==> src/rtl/cpu_pkg.sv <==
// Shared fetch-stage definitions: datapath widths, fetch FSM states and
// redirect-source encoding with its priority selector.
package cpu_pkg;

    localparam int PC_W    = 8;
    localparam int INSTR_W = 16;

    typedef enum logic {
        RUN     = 1'b0,
        MEMWAIT = 1'b1
    } fetch_state_e;

    typedef enum logic [1:0] {
        SEQ   = 2'd0,
        ID_T  = 2'd1,
        EX_T  = 2'd2,
        EX_NT = 2'd3
    } redirect_src_e;

    // EX corrections are older than the ID guess, so they always win.
    function automatic redirect_src_e redirect_sel(input logic mis_to_nt,
                                                   input logic mis_to_t,
                                                   input logic id_redirect);
        if (mis_to_nt)        return EX_NT;
        else if (mis_to_t)    return EX_T;
        else if (id_redirect) return ID_T;
        else                  return SEQ;
    endfunction

endpackage

==> src/rtl/sat_counter.sv <==
// Saturating up-counter used for fetch performance statistics.
module sat_counter #(
    parameter int CNT_W = 16
) (
    input  logic             clk,
    input  logic             clr,
    input  logic             inc,
    output logic [CNT_W-1:0] count
);

    always_ff @(posedge clk) begin
        if (clr)
            count <= '0;
        else if (inc && (count != {CNT_W{1'b1}}))
            count <= count + 1'b1;
    end

endmodule

==> src/rtl/fetch_redirect_unit.sv <==
// Instruction-fetch stage: PC register with branch redirects, imem handshake
// FSM, IF/ID pipeline register and the ID/EX flush for EX mispredicts.
module fetch_redirect_unit #(
    parameter int                      PC_W     = cpu_pkg::PC_W,
    parameter int                      INSTR_W  = cpu_pkg::INSTR_W,
    parameter logic [PC_W-1:0]         RESET_PC = '0,
    parameter int                      CNT_W    = 16
) (
    input  logic               clk,
    input  logic               rst,
    output logic [PC_W-1:0]    imem_addr,
    input  logic [INSTR_W-1:0] imem_rdata,
    input  logic               imem_ready,
    input  logic               stall,
    input  logic               id_is_beq,
    input  logic [PC_W-1:0]    id_target,
    input  logic               pred_taken,
    input  logic               mis_to_t,
    input  logic               mis_to_nt,
    input  logic [PC_W-1:0]    ex_target,
    input  logic [PC_W-1:0]    ex_pc_plus1,
    output logic [INSTR_W-1:0] if_id_instr,
    output logic [PC_W-1:0]    if_id_pc,
    output logic               if_id_valid,
    output logic               id_ex_flush,
    output logic [CNT_W-1:0]   mispredict_cnt,
    output logic [CNT_W-1:0]   taken_cnt
);

    import cpu_pkg::*;

    logic [PC_W-1:0] pc;
    fetch_state_e    state;
    redirect_src_e   src;
    logic            ex_redirect;
    logic            id_redirect;

    assign ex_redirect = mis_to_t | mis_to_nt;
    // A stalled or empty ID slot cannot steer fetch.
    assign id_redirect = id_is_beq & pred_taken & if_id_valid & ~stall;
    assign src         = redirect_sel(mis_to_nt, mis_to_t, id_redirect);
    assign imem_addr   = pc;
    assign id_ex_flush = ex_redirect & ~rst;

    always_ff @(posedge clk) begin
        if (rst) begin
            pc          <= RESET_PC;
            state       <= RUN;
            if_id_valid <= 1'b0;
            if_id_instr <= '0;
            if_id_pc    <= '0;
        end else begin
            // An EX redirect abandons any outstanding fetch.
            if (ex_redirect) begin
                state <= RUN;
            end else begin
                case (state)
                    RUN:     if (!imem_ready) state <= MEMWAIT;
                    MEMWAIT: if (imem_ready)  state <= RUN;
                    default: state <= RUN;
                endcase
            end

            case (src)
                EX_NT: begin
                    pc          <= ex_pc_plus1;
                    if_id_valid <= 1'b0;
                end
                EX_T: begin
                    pc          <= ex_target;
                    if_id_valid <= 1'b0;
                end
                ID_T: begin
                    pc          <= id_target;
                    if_id_valid <= 1'b0;
                end
                default: begin
                    if (!stall) begin
                        if (imem_ready) begin
                            pc          <= pc + 1'b1;
                            if_id_instr <= imem_rdata;
                            if_id_pc    <= pc;
                            if_id_valid <= 1'b1;
                        end else begin
                            if_id_valid <= 1'b0;
                        end
                    end
                end
            endcase
        end
    end

    sat_counter #(.CNT_W(CNT_W)) u_mispredict_cnt (
        .clk   (clk),
        .clr   (rst),
        .inc   (ex_redirect),
        .count (mispredict_cnt)
    );

    sat_counter #(.CNT_W(CNT_W)) u_taken_cnt (
        .clk   (clk),
        .clr   (rst),
        .inc   (src == ID_T),
        .count (taken_cnt)
    );

endmodule

==> config.mk <==
export PLATFORM = ihp-sg13g2
export DESIGN_NAME = fetch_redirect_unit
export DESIGN_NICKNAME = d
export VERILOG_FILES = /design/src/rtl/cpu_pkg.sv /design/src/rtl/sat_counter.sv /design/src/rtl/fetch_redirect_unit.sv
export SDC_FILE = /design/constraint.sdc
export NUM_CORES = 1
export LEC_CHECK = 0
export ABC_AREA = 1
export BUFFER_PORTS_ARGS = -buffer_cell sg13g2_buf_2
export CAP_MARGIN = 20
export CORE_MARGIN = 25
export CORE_UTILIZATION = 35
export DETAILED_ROUTE_END_ITERATION = 10
export GPL_ROUTABILITY_DRIVEN = 1
export GPL_TIMING_DRIVEN = 0
export PLACE_DENSITY = 0.67
export SETUP_SLACK_MARGIN = 0.05
export SLEW_MARGIN = 20
export SYNTH_ARGS = -nofsm -noshare
export SYNTH_HDL_FRONTEND = slang
export SYNTH_HIERARCHICAL = 1
export SYNTH_SLANG_ARGS = --single-unit
==> constraint.sdc <==
create_clock -name clk -period 1.2 [get_ports clk]
set_input_delay 0.12 -clock clk [delete_from_list [all_inputs] [get_ports clk]]
set_output_delay 0.12 -clock clk [all_outputs]
set_load 0.01 [all_outputs]
==> Word-level counts from Yosys, hierarchy flattened <==
Index checks and enable logic that the tools add are counted.
{ "totals": {"word_cells": 37, "regBits": 65} }
{ "op_classes": {"n_reduce_logical": 7, "eq_ne": 6, "n_mux": 7, "add_sub_neg": 3, "bitwise": 8} }
{ "op_table": {"columns": ["op", "count"], "rows": [
  ["$add A16 B1 Y16 const B", 2],
  ["$ne A16 B16 Y1 const B", 2],
  ["$pmux W8 S3", 1],
  ["$mux W8", 2],
  ["$add A8 B1 Y8 const B", 1],
  ["$and A1 B1 Y1", 4],
  ["$eq A2 B2 Y1 const B", 2],
  ["$mux W2", 2],
  ["$ne A4 B1 Y1 const B", 1],
  ["$reduce_bool A4 Y1", 1],
  ["$reduce_or A4 Y1", 1],
  ["$not A1 Y1", 3],
  ["$reduce_and A3 Y1", 1],
  ["$reduce_or A3 Y1", 1],
  ["$eq A2 B1 Y1 const B", 1],
  ["$logic_and A1 B1 Y1", 2],
  ["$mux W1", 2],
  ["$reduce_and A2 Y1", 1],
  ["$or A1 B1 Y1", 1]
]} }

==> Logic depth before layout (Yosys ltp) <==
Gate-level depths: netlist of the first run.
{ "logic_depth": {"ltp_word": 10, "mapped_depth": 12, "mapped_depth_nobuf": 11} }

==> Cells and area by module <==
The synthesis of the first run kept the hierarchy.
{ "modules_own_cells": {"columns": ["module", "area_each_um2", "cells_each", "seq_area_each_um2", "instances"], "rows": [
  ["sat_counter", 1654.7, 116, 783.8, 2],
  ["fetch_redirect_unit", 3106.1, 200, 1616.6, 1]
]} }

==> Worst setup path before layout of the first run <==
No wires, ideal clock.
{ "synth_timing": {"path_kind": "register -> register", "start": "reg u_mispredict_cnt.count[0]", "end": "reg u_mispredict_cnt.count[0]", "setup_ns": 0.120, "arrival_time_ns": 1.285, "stages_incl_launch_ff": 13, "path_slack_ns": -0.205, "path_cell_list": "dfrbpq_1 nand2_2 nor3_2 nand4_1 nor3_2 nand3_1 nor3_2 nand3_1 buf_4 buf_8 nand3_1 nand2_1 nor2_1"} }
{ "synth_via": {"elab_chain_len": 2} }
{ "synth_lines": {"columns": ["element", "line_no", "rtl"], "rows": [
  ["from (decl)", "sat_counter.sv:8", "output logic [CNT_W-1:0] count"],
  ["from (signal assigned)", "sat_counter.sv:15", "count <= count + 1'b1;"],
  ["parallel branches: the longest is 2 deep, another holds $add A16 B1 Y16", null, null]
]} }
Parallel ways; which one is timed is not known.
A chain may end at the register's enable or synchronous reset.

==> Final worst setup path of the first run <==
{ "layout_timing": {"start": "reg u_mispredict_cnt.count[3]", "end": "reg u_mispredict_cnt.count[2]"} }
{ "layout_via": {"elab_chain_len": 2} }
{ "layout_lines": {"columns": ["element", "line_no", "rtl"], "rows": [
  ["$ne A16 B16 Y1", "sat_counter.sv:14", "else if (inc && (count != {CNT_W{1'b1}}))"],
  ["$logic_and A1 B1 Y1", "sat_counter.sv:14", null]
]} }
No other way between the ends.

==> results.json, run 1 <==
{
  "status": "finished with violations",
  "violations": "max-fanout violations, negative setup slack",
  "yosysTopAreaCellShare_pct": 49.6,
  "grt_pass1_wl_um": 27400,
  "reg2reg_from": "u_mispredict_cnt/count[3]",
  "die_x_um": 185,
  "fill_cells": 915,
  "first_iter_violations": 176,
  "synth.avg_cell_area_um2": 14.9,
  "hpwl_um": 13200,
  "cts_sinks": 65,
  "grt_max_degree": 17,
  "dpl_cell_area_um2": 8070,
  "p_int_uw": 4280,
  "pin_count": 114,
  "critPathKind": "reg -> reg",
  "layout.cells.non_filler": 767,
  "synth_cells": 432,
  "startpoint_type": "flip-flop",
  "antennaDiodeCount": 0,
  "cts-root-buf": "buf_4",
  "cp_common_cell": "nor3_2",
  "cp-end-kind": "flip-flop",
  "fp.dieH_um": 185,
  "dieArea_um2": 34400,
  "clkTransAtPathRegs_ns": 0.04,
  "io_buffers": 113,
  "final_hold_viol_count": 0,
  "p_clk_share_pct": 33.0,
  "antenna_found_initial": 0,
  "n_tap_cell": 0,
  "globalRouteTotalUtil_pct": 7.24,
  "nets": 802,
  "gp_congestion": 0.584,
  "ant_nets": 0,
  "cts_max_level": 4,
  "syn_to_final_growth_pct": 63.0,
  "swShare_pct": 18.3,
  "initial_core_util_pct": 36.0,
  "skew_ns": 0.00390,
  "worst_pin_slew_ns": 0.249,
  "pwr-share-comb_pct": 9.2,
  "min_period_ns": 1.68,
  "fmax_mhz": 595,
  "cap_violations": 0,
  "clock_path_buffers": 2,
  "routed_wl_um": 19000,
  "stdcell_area_um2": 10500,
  "dr.pass1.iters": 4,
  "core_area_um2": 17800,
  "finalSetupViolCount": 40,
  "grt_pass1_vias": 3932,
  "dpl.cell_count": 630,
  "cpMaxStageDelayCell": "dfrbpq_1",
  "via_per_inst": 5.16,
  "final_util_pct": 58.6,
  "rsz0062_at_grt": "true",
  "yosys_register_bits": 65,
  "power_frac_seq_pct": 57.8,
  "arrival_ns": 1.90,
  "max_stage_delay_ns": 0.21,
  "net-switching-power_uw": 962,
  "cts_tree": "built",
  "fin_crit_sh_pct": 140,
  "fin_ws_ns": -0.482,
  "crit_family": "simple AND/OR/NAND/NOR gates",
  "slew_violations": 0,
  "numCtsBuffers": 17,
  "synthDistinctLibCells": 28,
  "hold_path_class": "in -> reg",
  "hp-start": "stall",
  "row_count": 35,
  "critPathLaunch": "u_mispredict_cnt/count[3]",
  "drive_gt1_share_pct": 35.7,
  "slew_headroom_pct": 90.1,
  "gr-total-overflow": 0,
  "yosysTopAreaCell": "dfrbpq_1",
  "yosysWarnings": 5,
  "critPathMaxFanout": 8,
  "peakVddDrop_mv": 3.53,
  "powerDensity_nw_per_um2": 502,
  "crit_chain": "inv_2 > nor3_2 > nand4_1 > nor3_2 > nand3_1 > nor3_2 > nand3_1 > buf_4 > buf_8 > buf_16 > buf_1 > a21oi_2 > nor2_1",
  "syn_area_um2": 6420,
  "vias": 3954,
  "critPathBufInv": 5,
  "p_leak_uw": 0.553,
  "cp_data_required_time_ns": 1.42,
  "drv_fanout": 1,
  "clk_latency_ns": 0.33,
  "yosysSeqAreaShare_pct": 49.6,
  "wire_per_inst_um": 24.8,
  "synth.top_cells.by_area": "dfrbpq_1 (50%), a21oi_1 (9.1%), nand2_1 (7.6%)",
  "drc_errors": 0
}
power groups by stage:
stage	combinational, µW	clock [µW]	sequential, µW
floorplan	155	0	3070
global placement	310	0	3060
detailed placement	327	0	3060
CTS	413	1770	3030
global route	527	1870	3040
finish	482	1730	3030
synth_stat cells:
cell type  instances
nand3_1           31
a21oi_1           64
a21o_1             1
nand2_2            6
nor4_1             2
nor3_1             7
inv_4              1
nor2_2             3
a22oi_1            5
dfrbpq_1          65
nand2_1           67
inv_2              2
buf_8             10
o21ai_1           35
buf_1              3
nand4_1            4
inv_1             57
nor2_1            31
tiehi              3
nor2b_2            1
nor2b_1            8
a221oi_1           1
nand2b_1           6
buf_4              2
buf_2              1
nor3_2             7
and2_1             1
xnor2_1            8
placed cells by master, fill, tap and decap left out:
cell type,count
a21o_1,1
a21oi_1,28
a21oi_2,36
a221oi_1,1
a22oi_1,5
and2_1,1
buf_1,84
buf_16,12
buf_2,120
buf_4,3
buf_8,34
dfrbpq_1,58
dfrbpq_2,7
dlygate4sd3_1,21
inv_1,69
inv_2,5
inv_8,1
nand2_1,42
nand2_2,31
nand2b_1,6
nand3_1,31
nand4_1,4
nor2_1,23
nor2_2,11
nor2b_1,5
nor2b_2,4
nor3_1,4
nor3_2,10
nor4_1,2
o21ai_1,35
tiehi,65
xnor2_1,8
what timing repair did:
item | in CTS | in global routing
endpoints found under the setup margin | 63 | 61
hold endpoints to repair | 20 | 1
pin swaps | 25 | 45
setup buffers | 65 | 42
cloned | 0 | 0
resized for setup | 74 | 71
hold buffers | 20 | 1
final cells by class:
cell class / count / area [µm²] / share of cell area [%]
buffer: 16 / 383 / 3.66
clock buffer: 17 / 392 / 3.75
clock inverter: 15 / 81.6 / 0.781
inverter: 60 / 348 / 3.33
multi-input combinational: 288 / 2930 / 28.0
sequential: 65 / 3200 / 30.6
tie: 65 / 472 / 4.51
timing repair buffer: 241 / 2660 / 25.4
stage by stage:
step	power [µW]	setup TNS, ns	hold slack [ns]	worst slack, ns
2_1_floorplan	3220	-4.57	0.173	-0.168
3_3_place_gp	3370	-10.53	0.287	-0.367
3_5_place_dp	3390	-22.58	0.276	-0.566
4_1_cts	5210	-10.11	0.0105	-0.364
5_1_grt	5430	-15.91	0.00798	-0.596
6_report	5250	-10.94	0.0247	-0.482
layer usage:
layer / wire length [µm] / track usage, %
Metal5: 8 / 0
Metal4: 547 / 0.224
Metal2: 10000 / 17.9
Metal3: 8430 / 11.5
cells by family (layout without fill, tap and decap cells):
kind of cell	count (synthesis)	in the layout	synth area share, %
AOI/OAI and AO/OA	106	106	15.3
xor gates and xnor gates	8	8	1.81
buffers and inverters	76	349	9.84
DFF	65	65	49.6
other	3	65	0.339
and+or+nand+nor	174	174	23.1
registers in the layout, indices dropped and copies added, names as in the netlist:
signal,cells
u_mispredict_cnt/count,16
if_id_valid,1
u_taken_cnt/count,16
imem_addr,8
if_id_pc,8
if_id_instr,16
path summary, 6_finish.rpt:
path                               end  slack, ns  depth (start not counted)
max          u_mispredict_cnt/count[2]      -0.48                         13
min                        if_id_valid       0.02                          3
max reg2reg  u_mispredict_cnt/count[2]      -0.48                         13
min reg2reg  u_mispredict_cnt/count[2]       0.31                          2
worst min-delay path: stages:
cell	delay, ns
buf_2	0.07
a21oi_1	0.08
nor3_1	0.04
Power figures use the tool's default switching activity.
==> run 2, diff against run 1 <==
--- a/config.mk
+++ b/config.mk
@@ -9,11 +9,11 @@
 export BUFFER_PORTS_ARGS = -buffer_cell sg13g2_buf_2
 export CAP_MARGIN = 20
 export CORE_MARGIN = 25
-export CORE_UTILIZATION = 35
+export CORE_UTILIZATION = 45
 export DETAILED_ROUTE_END_ITERATION = 10
 export GPL_ROUTABILITY_DRIVEN = 1
 export GPL_TIMING_DRIVEN = 0
-export PLACE_DENSITY = 0.67
+export PLACE_DENSITY = 0.81
 export SETUP_SLACK_MARGIN = 0.05
 export SLEW_MARGIN = 20
 export SYNTH_ARGS = -nofsm -noshare
==> results.json, run 2 (synthesized netlist as in run 1, its figures left out) <==
{
  "status": "finished with violations",
  "violations": "max-fanout violations, negative setup slack",
  "cp_data_required_time_ns": 1.42,
  "slew_violations": 0,
  "min_delay_path_depth": 3,
  "globalRouteTotalUtil_pct": 9.15,
  "powerDensity_nw_per_um2": 505,
  "fin_ws_ns": -0.525,
  "drive_gt1_share_pct": 33.9,
  "wire_per_inst_um": 25.6,
  "cpMaxStageDelayCell": "dfrbpq_2",
  "startpoint_type": "flip-flop",
  "antenna_found_initial": 0,
  "rr_endpoint": "u_taken_cnt/count[7]",
  "finalSetupViolCount": 32,
  "ff_latch_area_um2": 3200,
  "nets": 805,
  "r2r_slack_ns": -0.53,
  "antennaDiodeCount": 0,
  "final_common_cell": "buf_2",
  "peakVddDrop_mv": 10.4,
  "ff2ff_path_depth": 14,
  "syn_to_final_growth_pct": 60.4,
  "max_stage_delay_ns": 0.19,
  "min_period_ns": 1.73,
  "vias": 4222,
  "rsz0062_at_grt": "true",
  "worstHoldEndpoint": "imem_addr[7]",
  "dpl.cell_count": 630,
  "layout.cells.non_filler": 770,
  "grt_max_degree": 17,
  "gp_congestion": 0.553,
  "clock_path_buffers": 2,
  "cts_sinks": 65,
  "reg2reg_from": "u_taken_cnt/count[1]",
  "fill_cells": 589,
  "finalSetupTns_ns": -12.86,
  "pwr-share-comb_pct": 8.6,
  "clkTransAtPathRegs_ns": 0.03,
  "worst_pin_slew_ns": 0.230,
  "net-switching-power_uw": 941,
  "grt_pass1_wl_um": 29400,
  "cts-root-buf": "buf_4",
  "dp_slack_ns": -0.544,
  "initial_core_util_pct": 46.2,
  "pin_count": 114,
  "final_hold_viol_count": 0,
  "mostFrequentLayoutCells": "buf_2 (119), buf_1 (91), inv_1 (71)",
  "cts_tree": "built",
  "first_iter_violations": 301,
  "cts_max_level": 4,
  "n_tap_cell": 0,
  "drc_errors": 0,
  "clk_latency_ns": 0.34,
  "ant_nets": 0,
  "row_count": 31,
  "critPathKind": "reg -> reg",
  "p_int_uw": 4260,
  "via_per_inst": 5.48,
  "whs_ns": 0.0161,
  "largestRegisters": "if_id_instr: 16 flops, u_mispredict_cnt/count: 16 flops, u_taken_cnt/count: 16 flops",
  "cap_violations": 0,
  "critPathMaxFanout": 4,
  "hpwl_um": 12800,
  "die_x_um": 169,
  "hp-start": "id_target[7]",
  "numCtsBuffers": 17,
  "arrival_ns": 1.94,
  "p_clk_share_pct": 33.1,
  "gr-total-overflow": 0,
  "core_area_um2": 13900,
  "p_leak_uw": 0.315,
  "totalPowerFinal_uw": 5200,
  "dieArea_um2": 28700,
  "routed_wl_um": 19700,
  "fmax_mhz": 580,
  "slew_headroom_pct": 90.8,
  "hold_path_class": "in -> reg",
  "dr.pass1.iters": 4,
  "fp.dieH_um": 169,
  "drv_fanout": 1,
  "cp-end-kind": "flip-flop",
  "multi_input_area_um2": 2880,
  "grt_pass1_vias": 4149,
  "io_buffers": 113,
  "power_frac_seq_pct": 58.3,
  "crit_chain": "nand2_2 > nor3_2 > nand4_1 > buf_2 > nor3_2 > nand3_1 > nor3_2 > nand3_1 > buf_4 > buf_2 > nand2_2 > buf_1 > nand2_2 > a21oi_2",
  "fin_crit_sh_pct": 144,
  "skew_ns": 0.00492,
  "swShare_pct": 18.1
}
run 2: changes by cell type in the layout (fill, tap and decap cells not counted), sizes merged:
cell,before,now
buf,253,257
dlygate4sd3,21,20
run 2: repair_timing:
item,CTS,global route
setup buffers,100,28
pin swaps,42,46
endpoints found under the hold margin,20,0
cloned,0,0
hold buffers,20,0
setup endpoints to repair,61,57
resized for setup,71,55
run 2: final cells by class:
type	instances	area share, %
Tie cell	65	4.58
Sequential cell	65	31.1
Clock buffer	17	3.81
Buffer	16	3.30
Inverter	60	3.35
Multi-Input combinational cell	288	28.0
Clock inverter	15	0.793
Timing Repair Buffer	244	25.1
run 2: per-stage QoR:
| stage | util [%] | instance area (µm²) |
|---|---|---|
| 3_3_place_gp | 56.9 | 7900 |
| 6_report | 74.1 | 10300 |
| 4_1_cts | 71.0 | 9870 |
| 2_1_floorplan | - | 6880 |
| 3_5_place_dp | 58.1 | 8070 |
| 5_1_grt | 74.1 | 10300 |
run 2: power groups by stage:
stage	Combinational (µW)	Clock [µW]	Sequential [µW]
after CTS	398	1730	3030
after global placement	304	0	3060
after global routing	488	1860	3030
after floorplan	155	0	3070
after detailed placement	323	0	3060
final	446	1720	3030
run 2: routing by layer:
| metal | vias to the layer above | GRT usage, % | wire (µm) |
|---|---|---|---|
| Metal3 | 243 | 13.1 | 7890 |
| Metal2 | 1904 | 24.6 | 10400 |
| Metal5 | - | 0 | 22 |
| Metal1 | 2070 | - | - |
| Metal4 | 5 | 0.315 | 1410 |
run 2: how the worst max path moves through the flow:
stage,from,to,slack [ns],cells past startpoint
after floorplan,u_mispredict_cnt/count[0],u_mispredict_cnt/count[4],-0.17,12
after global placement,u_mispredict_cnt/count[0],u_mispredict_cnt/count[11],-0.35,11
after detailed placement,u_mispredict_cnt/count[0],u_mispredict_cnt/count[4],-0.54,13
after CTS,u_taken_cnt/count[0],u_taken_cnt/count[4],-0.39,13
after global routing,u_taken_cnt/count[2],u_taken_cnt/count[7],-0.60,14
final,u_taken_cnt/count[1],u_taken_cnt/count[7],-0.53,14
run 2: critical path, delay by kind of cell (launching register included):
| family | cells | cell delay [ns] |
|---|---|---|
| AOI/OAI and AO/OA | 1 | 0.06 |
| buffers and inverters | 4 | 0.43 |
| DFF | 1 | 0.19 |
| and+or+nand+nor | 9 | 0.92 |
==> run 3, diff against run 2 <==
--- a/config.mk
+++ b/config.mk
@@ -9,11 +9,12 @@
 export BUFFER_PORTS_ARGS = -buffer_cell sg13g2_buf_2
 export CAP_MARGIN = 20
 export CORE_MARGIN = 25
-export CORE_UTILIZATION = 45
+export CORE_UTILIZATION = 48
 export DETAILED_ROUTE_END_ITERATION = 10
 export GPL_ROUTABILITY_DRIVEN = 1
 export GPL_TIMING_DRIVEN = 0
-export PLACE_DENSITY = 0.81
+export PLACE_DENSITY = 0.85
+export RECOVER_POWER = 100
 export SETUP_SLACK_MARGIN = 0.05
 export SLEW_MARGIN = 20
 export SYNTH_ARGS = -nofsm -noshare
==> results.json, run 3 (synthesized netlist as in run 1, its figures left out) <==
{
  "arrival_ns": 2.06,
  "fin_ws_ns": -0.670,
  "p_int_uw": 4260,
  "final_common_cell": "buf_1",
  "ant_nets": 0,
  "startpoint_type": "flip-flop",
  "pwr-share-comb_pct": 9.0,
  "cp-end-kind": "flip-flop",
  "finalSetupViolCount": 32,
  "hp-start": "id_target[7]",
  "power_frac_seq_pct": 57.9,
  "r2r_slack_ns": -0.67,
  "fp.dieH_um": 166,
  "initial_core_util_pct": 49.3,
  "max_stage_delay_ns": 0.21,
  "globalRouteTotalUtil_pct": 9.63,
  "first_iter_violations": 389,
  "wl_metal4_um": 2220,
  "finalSetupTns_ns": -17.63,
  "syn_to_final_growth_pct": 64.6,
  "critPathKind": "reg -> reg",
  "nets": 831,
  "fmax_mhz": 535,
  "critPathBufInv": 4,
  "gr-total-overflow": 0,
  "worstHoldEndpoint": "imem_addr[7]",
  "cts_tree": "built",
  "clkTransAtPathRegs_ns": 0.04,
  "antenna_found_initial": 0,
  "antennaDiodeCount": 0,
  "skew_ns": 0.00409,
  "final_hold_viol_count": 0,
  "powerDensity_nw_per_um2": 496,
  "largestRegisters": "if_id_instr: 16 flops, u_mispredict_cnt/count: 16 flops, u_taken_cnt/count: 16 flops",
  "vias": 4530,
  "hpwl_um": 13000,
  "die_x_um": 166,
  "p_clk_share_pct": 33.1,
  "dieArea_um2": 27400,
  "grt_pass1_wl_um": 30100,
  "dr.max_layer_used": "Metal5",
  "slew_violations": 0,
  "cts_sinks": 65,
  "peakVddDrop_mv": 8.31,
  "worst_pin_slew_ns": 0.336,
  "hold_path_class": "in -> reg",
  "final_util_pct": 81.2,
  "rr_endpoint": "u_mispredict_cnt/count[5]",
  "cts_max_level": 4,
  "grt_max_degree": 17,
  "drv_fanout": 1,
  "fin_crit_sh_pct": 156,
  "cap_violations": 0,
  "min_period_ns": 1.87,
  "routed_wl_um": 22200,
  "dr.pass1.iters": 5,
  "swShare_pct": 18.6,
  "violations": "max-fanout violations, negative setup slack",
  "crit_family": "simple AND/OR/NAND/NOR gates",
  "whs_ns": 0.0109,
  "cts-root-buf": "buf_4",
  "clock_path_buffers": 2,
  "reg2reg_from": "u_mispredict_cnt/count[1]",
  "n_tap_cell": 0,
  "p_leak_uw": 0.256,
  "core_area_um2": 13000,
  "numCtsBuffers": 17,
  "row_count": 30,
  "critPathMaxFanout": 8,
  "via_per_inst": 5.69,
  "drive_gt1_share_pct": 31.0,
  "slew_headroom_pct": 86.6,
  "rsz0062_at_grt": "true",
  "crit_chain": "nand2_2 > nor3_2 > nand4_1 > buf_2 > nor3_2 > nand3_1 > nor3_2 > nand3_1 > buf_4 > buf_1 > nand2_2 > buf_8 > nand2_2 > a21oi_1",
  "gp_congestion": 0.585,
  "cp_data_required_time_ns": 1.39,
  "cpMaxStageDelayCell": "nand3_1",
  "mostFrequentLayoutCells": "buf_1 (140), buf_2 (94), inv_1 (70)",
  "metal2_length_um": 11300,
  "min_delay_path_depth": 3,
  "ff2ff_path_depth": 14,
  "grt_pass1_vias": 4132,
  "wire_per_inst_um": 27.9,
  "drc_errors": 0,
  "net-switching-power_uw": 977,
  "io_buffers": 113,
  "clk_latency_ns": 0.33,
  "status": "finished with violations",
  "pin_count": 114,
  "wl_metal3_um": 8680
}
-- run 3: cell count changes in the layout (fill, tap and decap cells not counted), sizes merged --
cell	previous run	this run
dlygate4sd3	20	19
buf	257	284
-- run 3: power by group through the flow --
stage	clock (µW)	combinational, µW	sequential (µW)
after global placement	0	303	3060
final	1730	472	3030
after global routing	1860	511	3030
after floorplan	0	155	3070
after detailed placement	0	325	3060
after CTS	1730	391	3030
-- run 3: worst max-delay path by stage --
stage | startpoint | slack [ns] | to | cells past startpoint
6_report | u_mispredict_cnt/count[1] | -0.67 | u_mispredict_cnt/count[5] | 14
3_5_place_dp | u_mispredict_cnt/count[0] | -0.60 | u_mispredict_cnt/count[0] | 13
4_1_cts | u_mispredict_cnt/count[0] | -0.42 | u_mispredict_cnt/count[0] | 13
2_1_floorplan | u_mispredict_cnt/count[0] | -0.17 | u_mispredict_cnt/count[4] | 12
3_3_place_gp | u_taken_cnt/count[0] | -0.33 | u_taken_cnt/count[5] | 11
5_1_grt | u_mispredict_cnt/count[1] | -0.72 | u_mispredict_cnt/count[5] | 14
-- run 3: area by class of cell --
class / count / area [µm²]
tie: 65 / 472
multi-input combinational: 288 / 2910
clock buffer: 17 / 392
sequential: 65 / 3200
clock inverter: 15 / 81.6
inverter: 60 / 347
timing repair buffer: 270 / 2820
buffer: 16 / 339
fill: 470 / 2450
-- run 3: routing by layer --
metal,global-route usage [%],vias up
Metal1,-,2128
Metal2,26.6,2056
Metal3,13.0,344
Metal4,0.625,2
Metal5,0,-
-- run 3: repair_timing --
| action | 4_1_cts | 5_1_grt |
|---|---|---|
| setup endpoints to repair | 63 | 60 |
| pin swaps | 32 | 52 |
| hold buffers | 18 | 1 |
| endpoints found under the hold margin | 18 | 1 |
| setup buffers | 100 | 44 |
| cloned | 0 | 0 |
| resized for setup | 58 | 96 |
-- run 3: metrics by stage --
stage	area [µm²]	setup WS [ns]	instances	power, µW
after floorplan	6880	-0.168	494	3220
after global placement	7900	-0.326	607	3360
after detailed placement	8070	-0.603	630	3390
after CTS	9800	-0.417	772	5150
after global routing	10600	-0.724	796	5400
final	10600	-0.670	796	5240
-- run 3: worst reg2reg max path, stage by stage, from the launching register on --
cell	delay [ns]
dfrbpq_2	0.20
nand2_2	0.07
nor3_2	0.12
nand4_1	0.11
buf_2	0.11
nor3_2	0.11
nand3_1	0.21
nor3_2	0.15
nand3_1	0.15
buf_4	0.13
buf_1	0.09
nand2_2	0.05
buf_8	0.10
nand2_2	0.05
a21oi_1	0.08
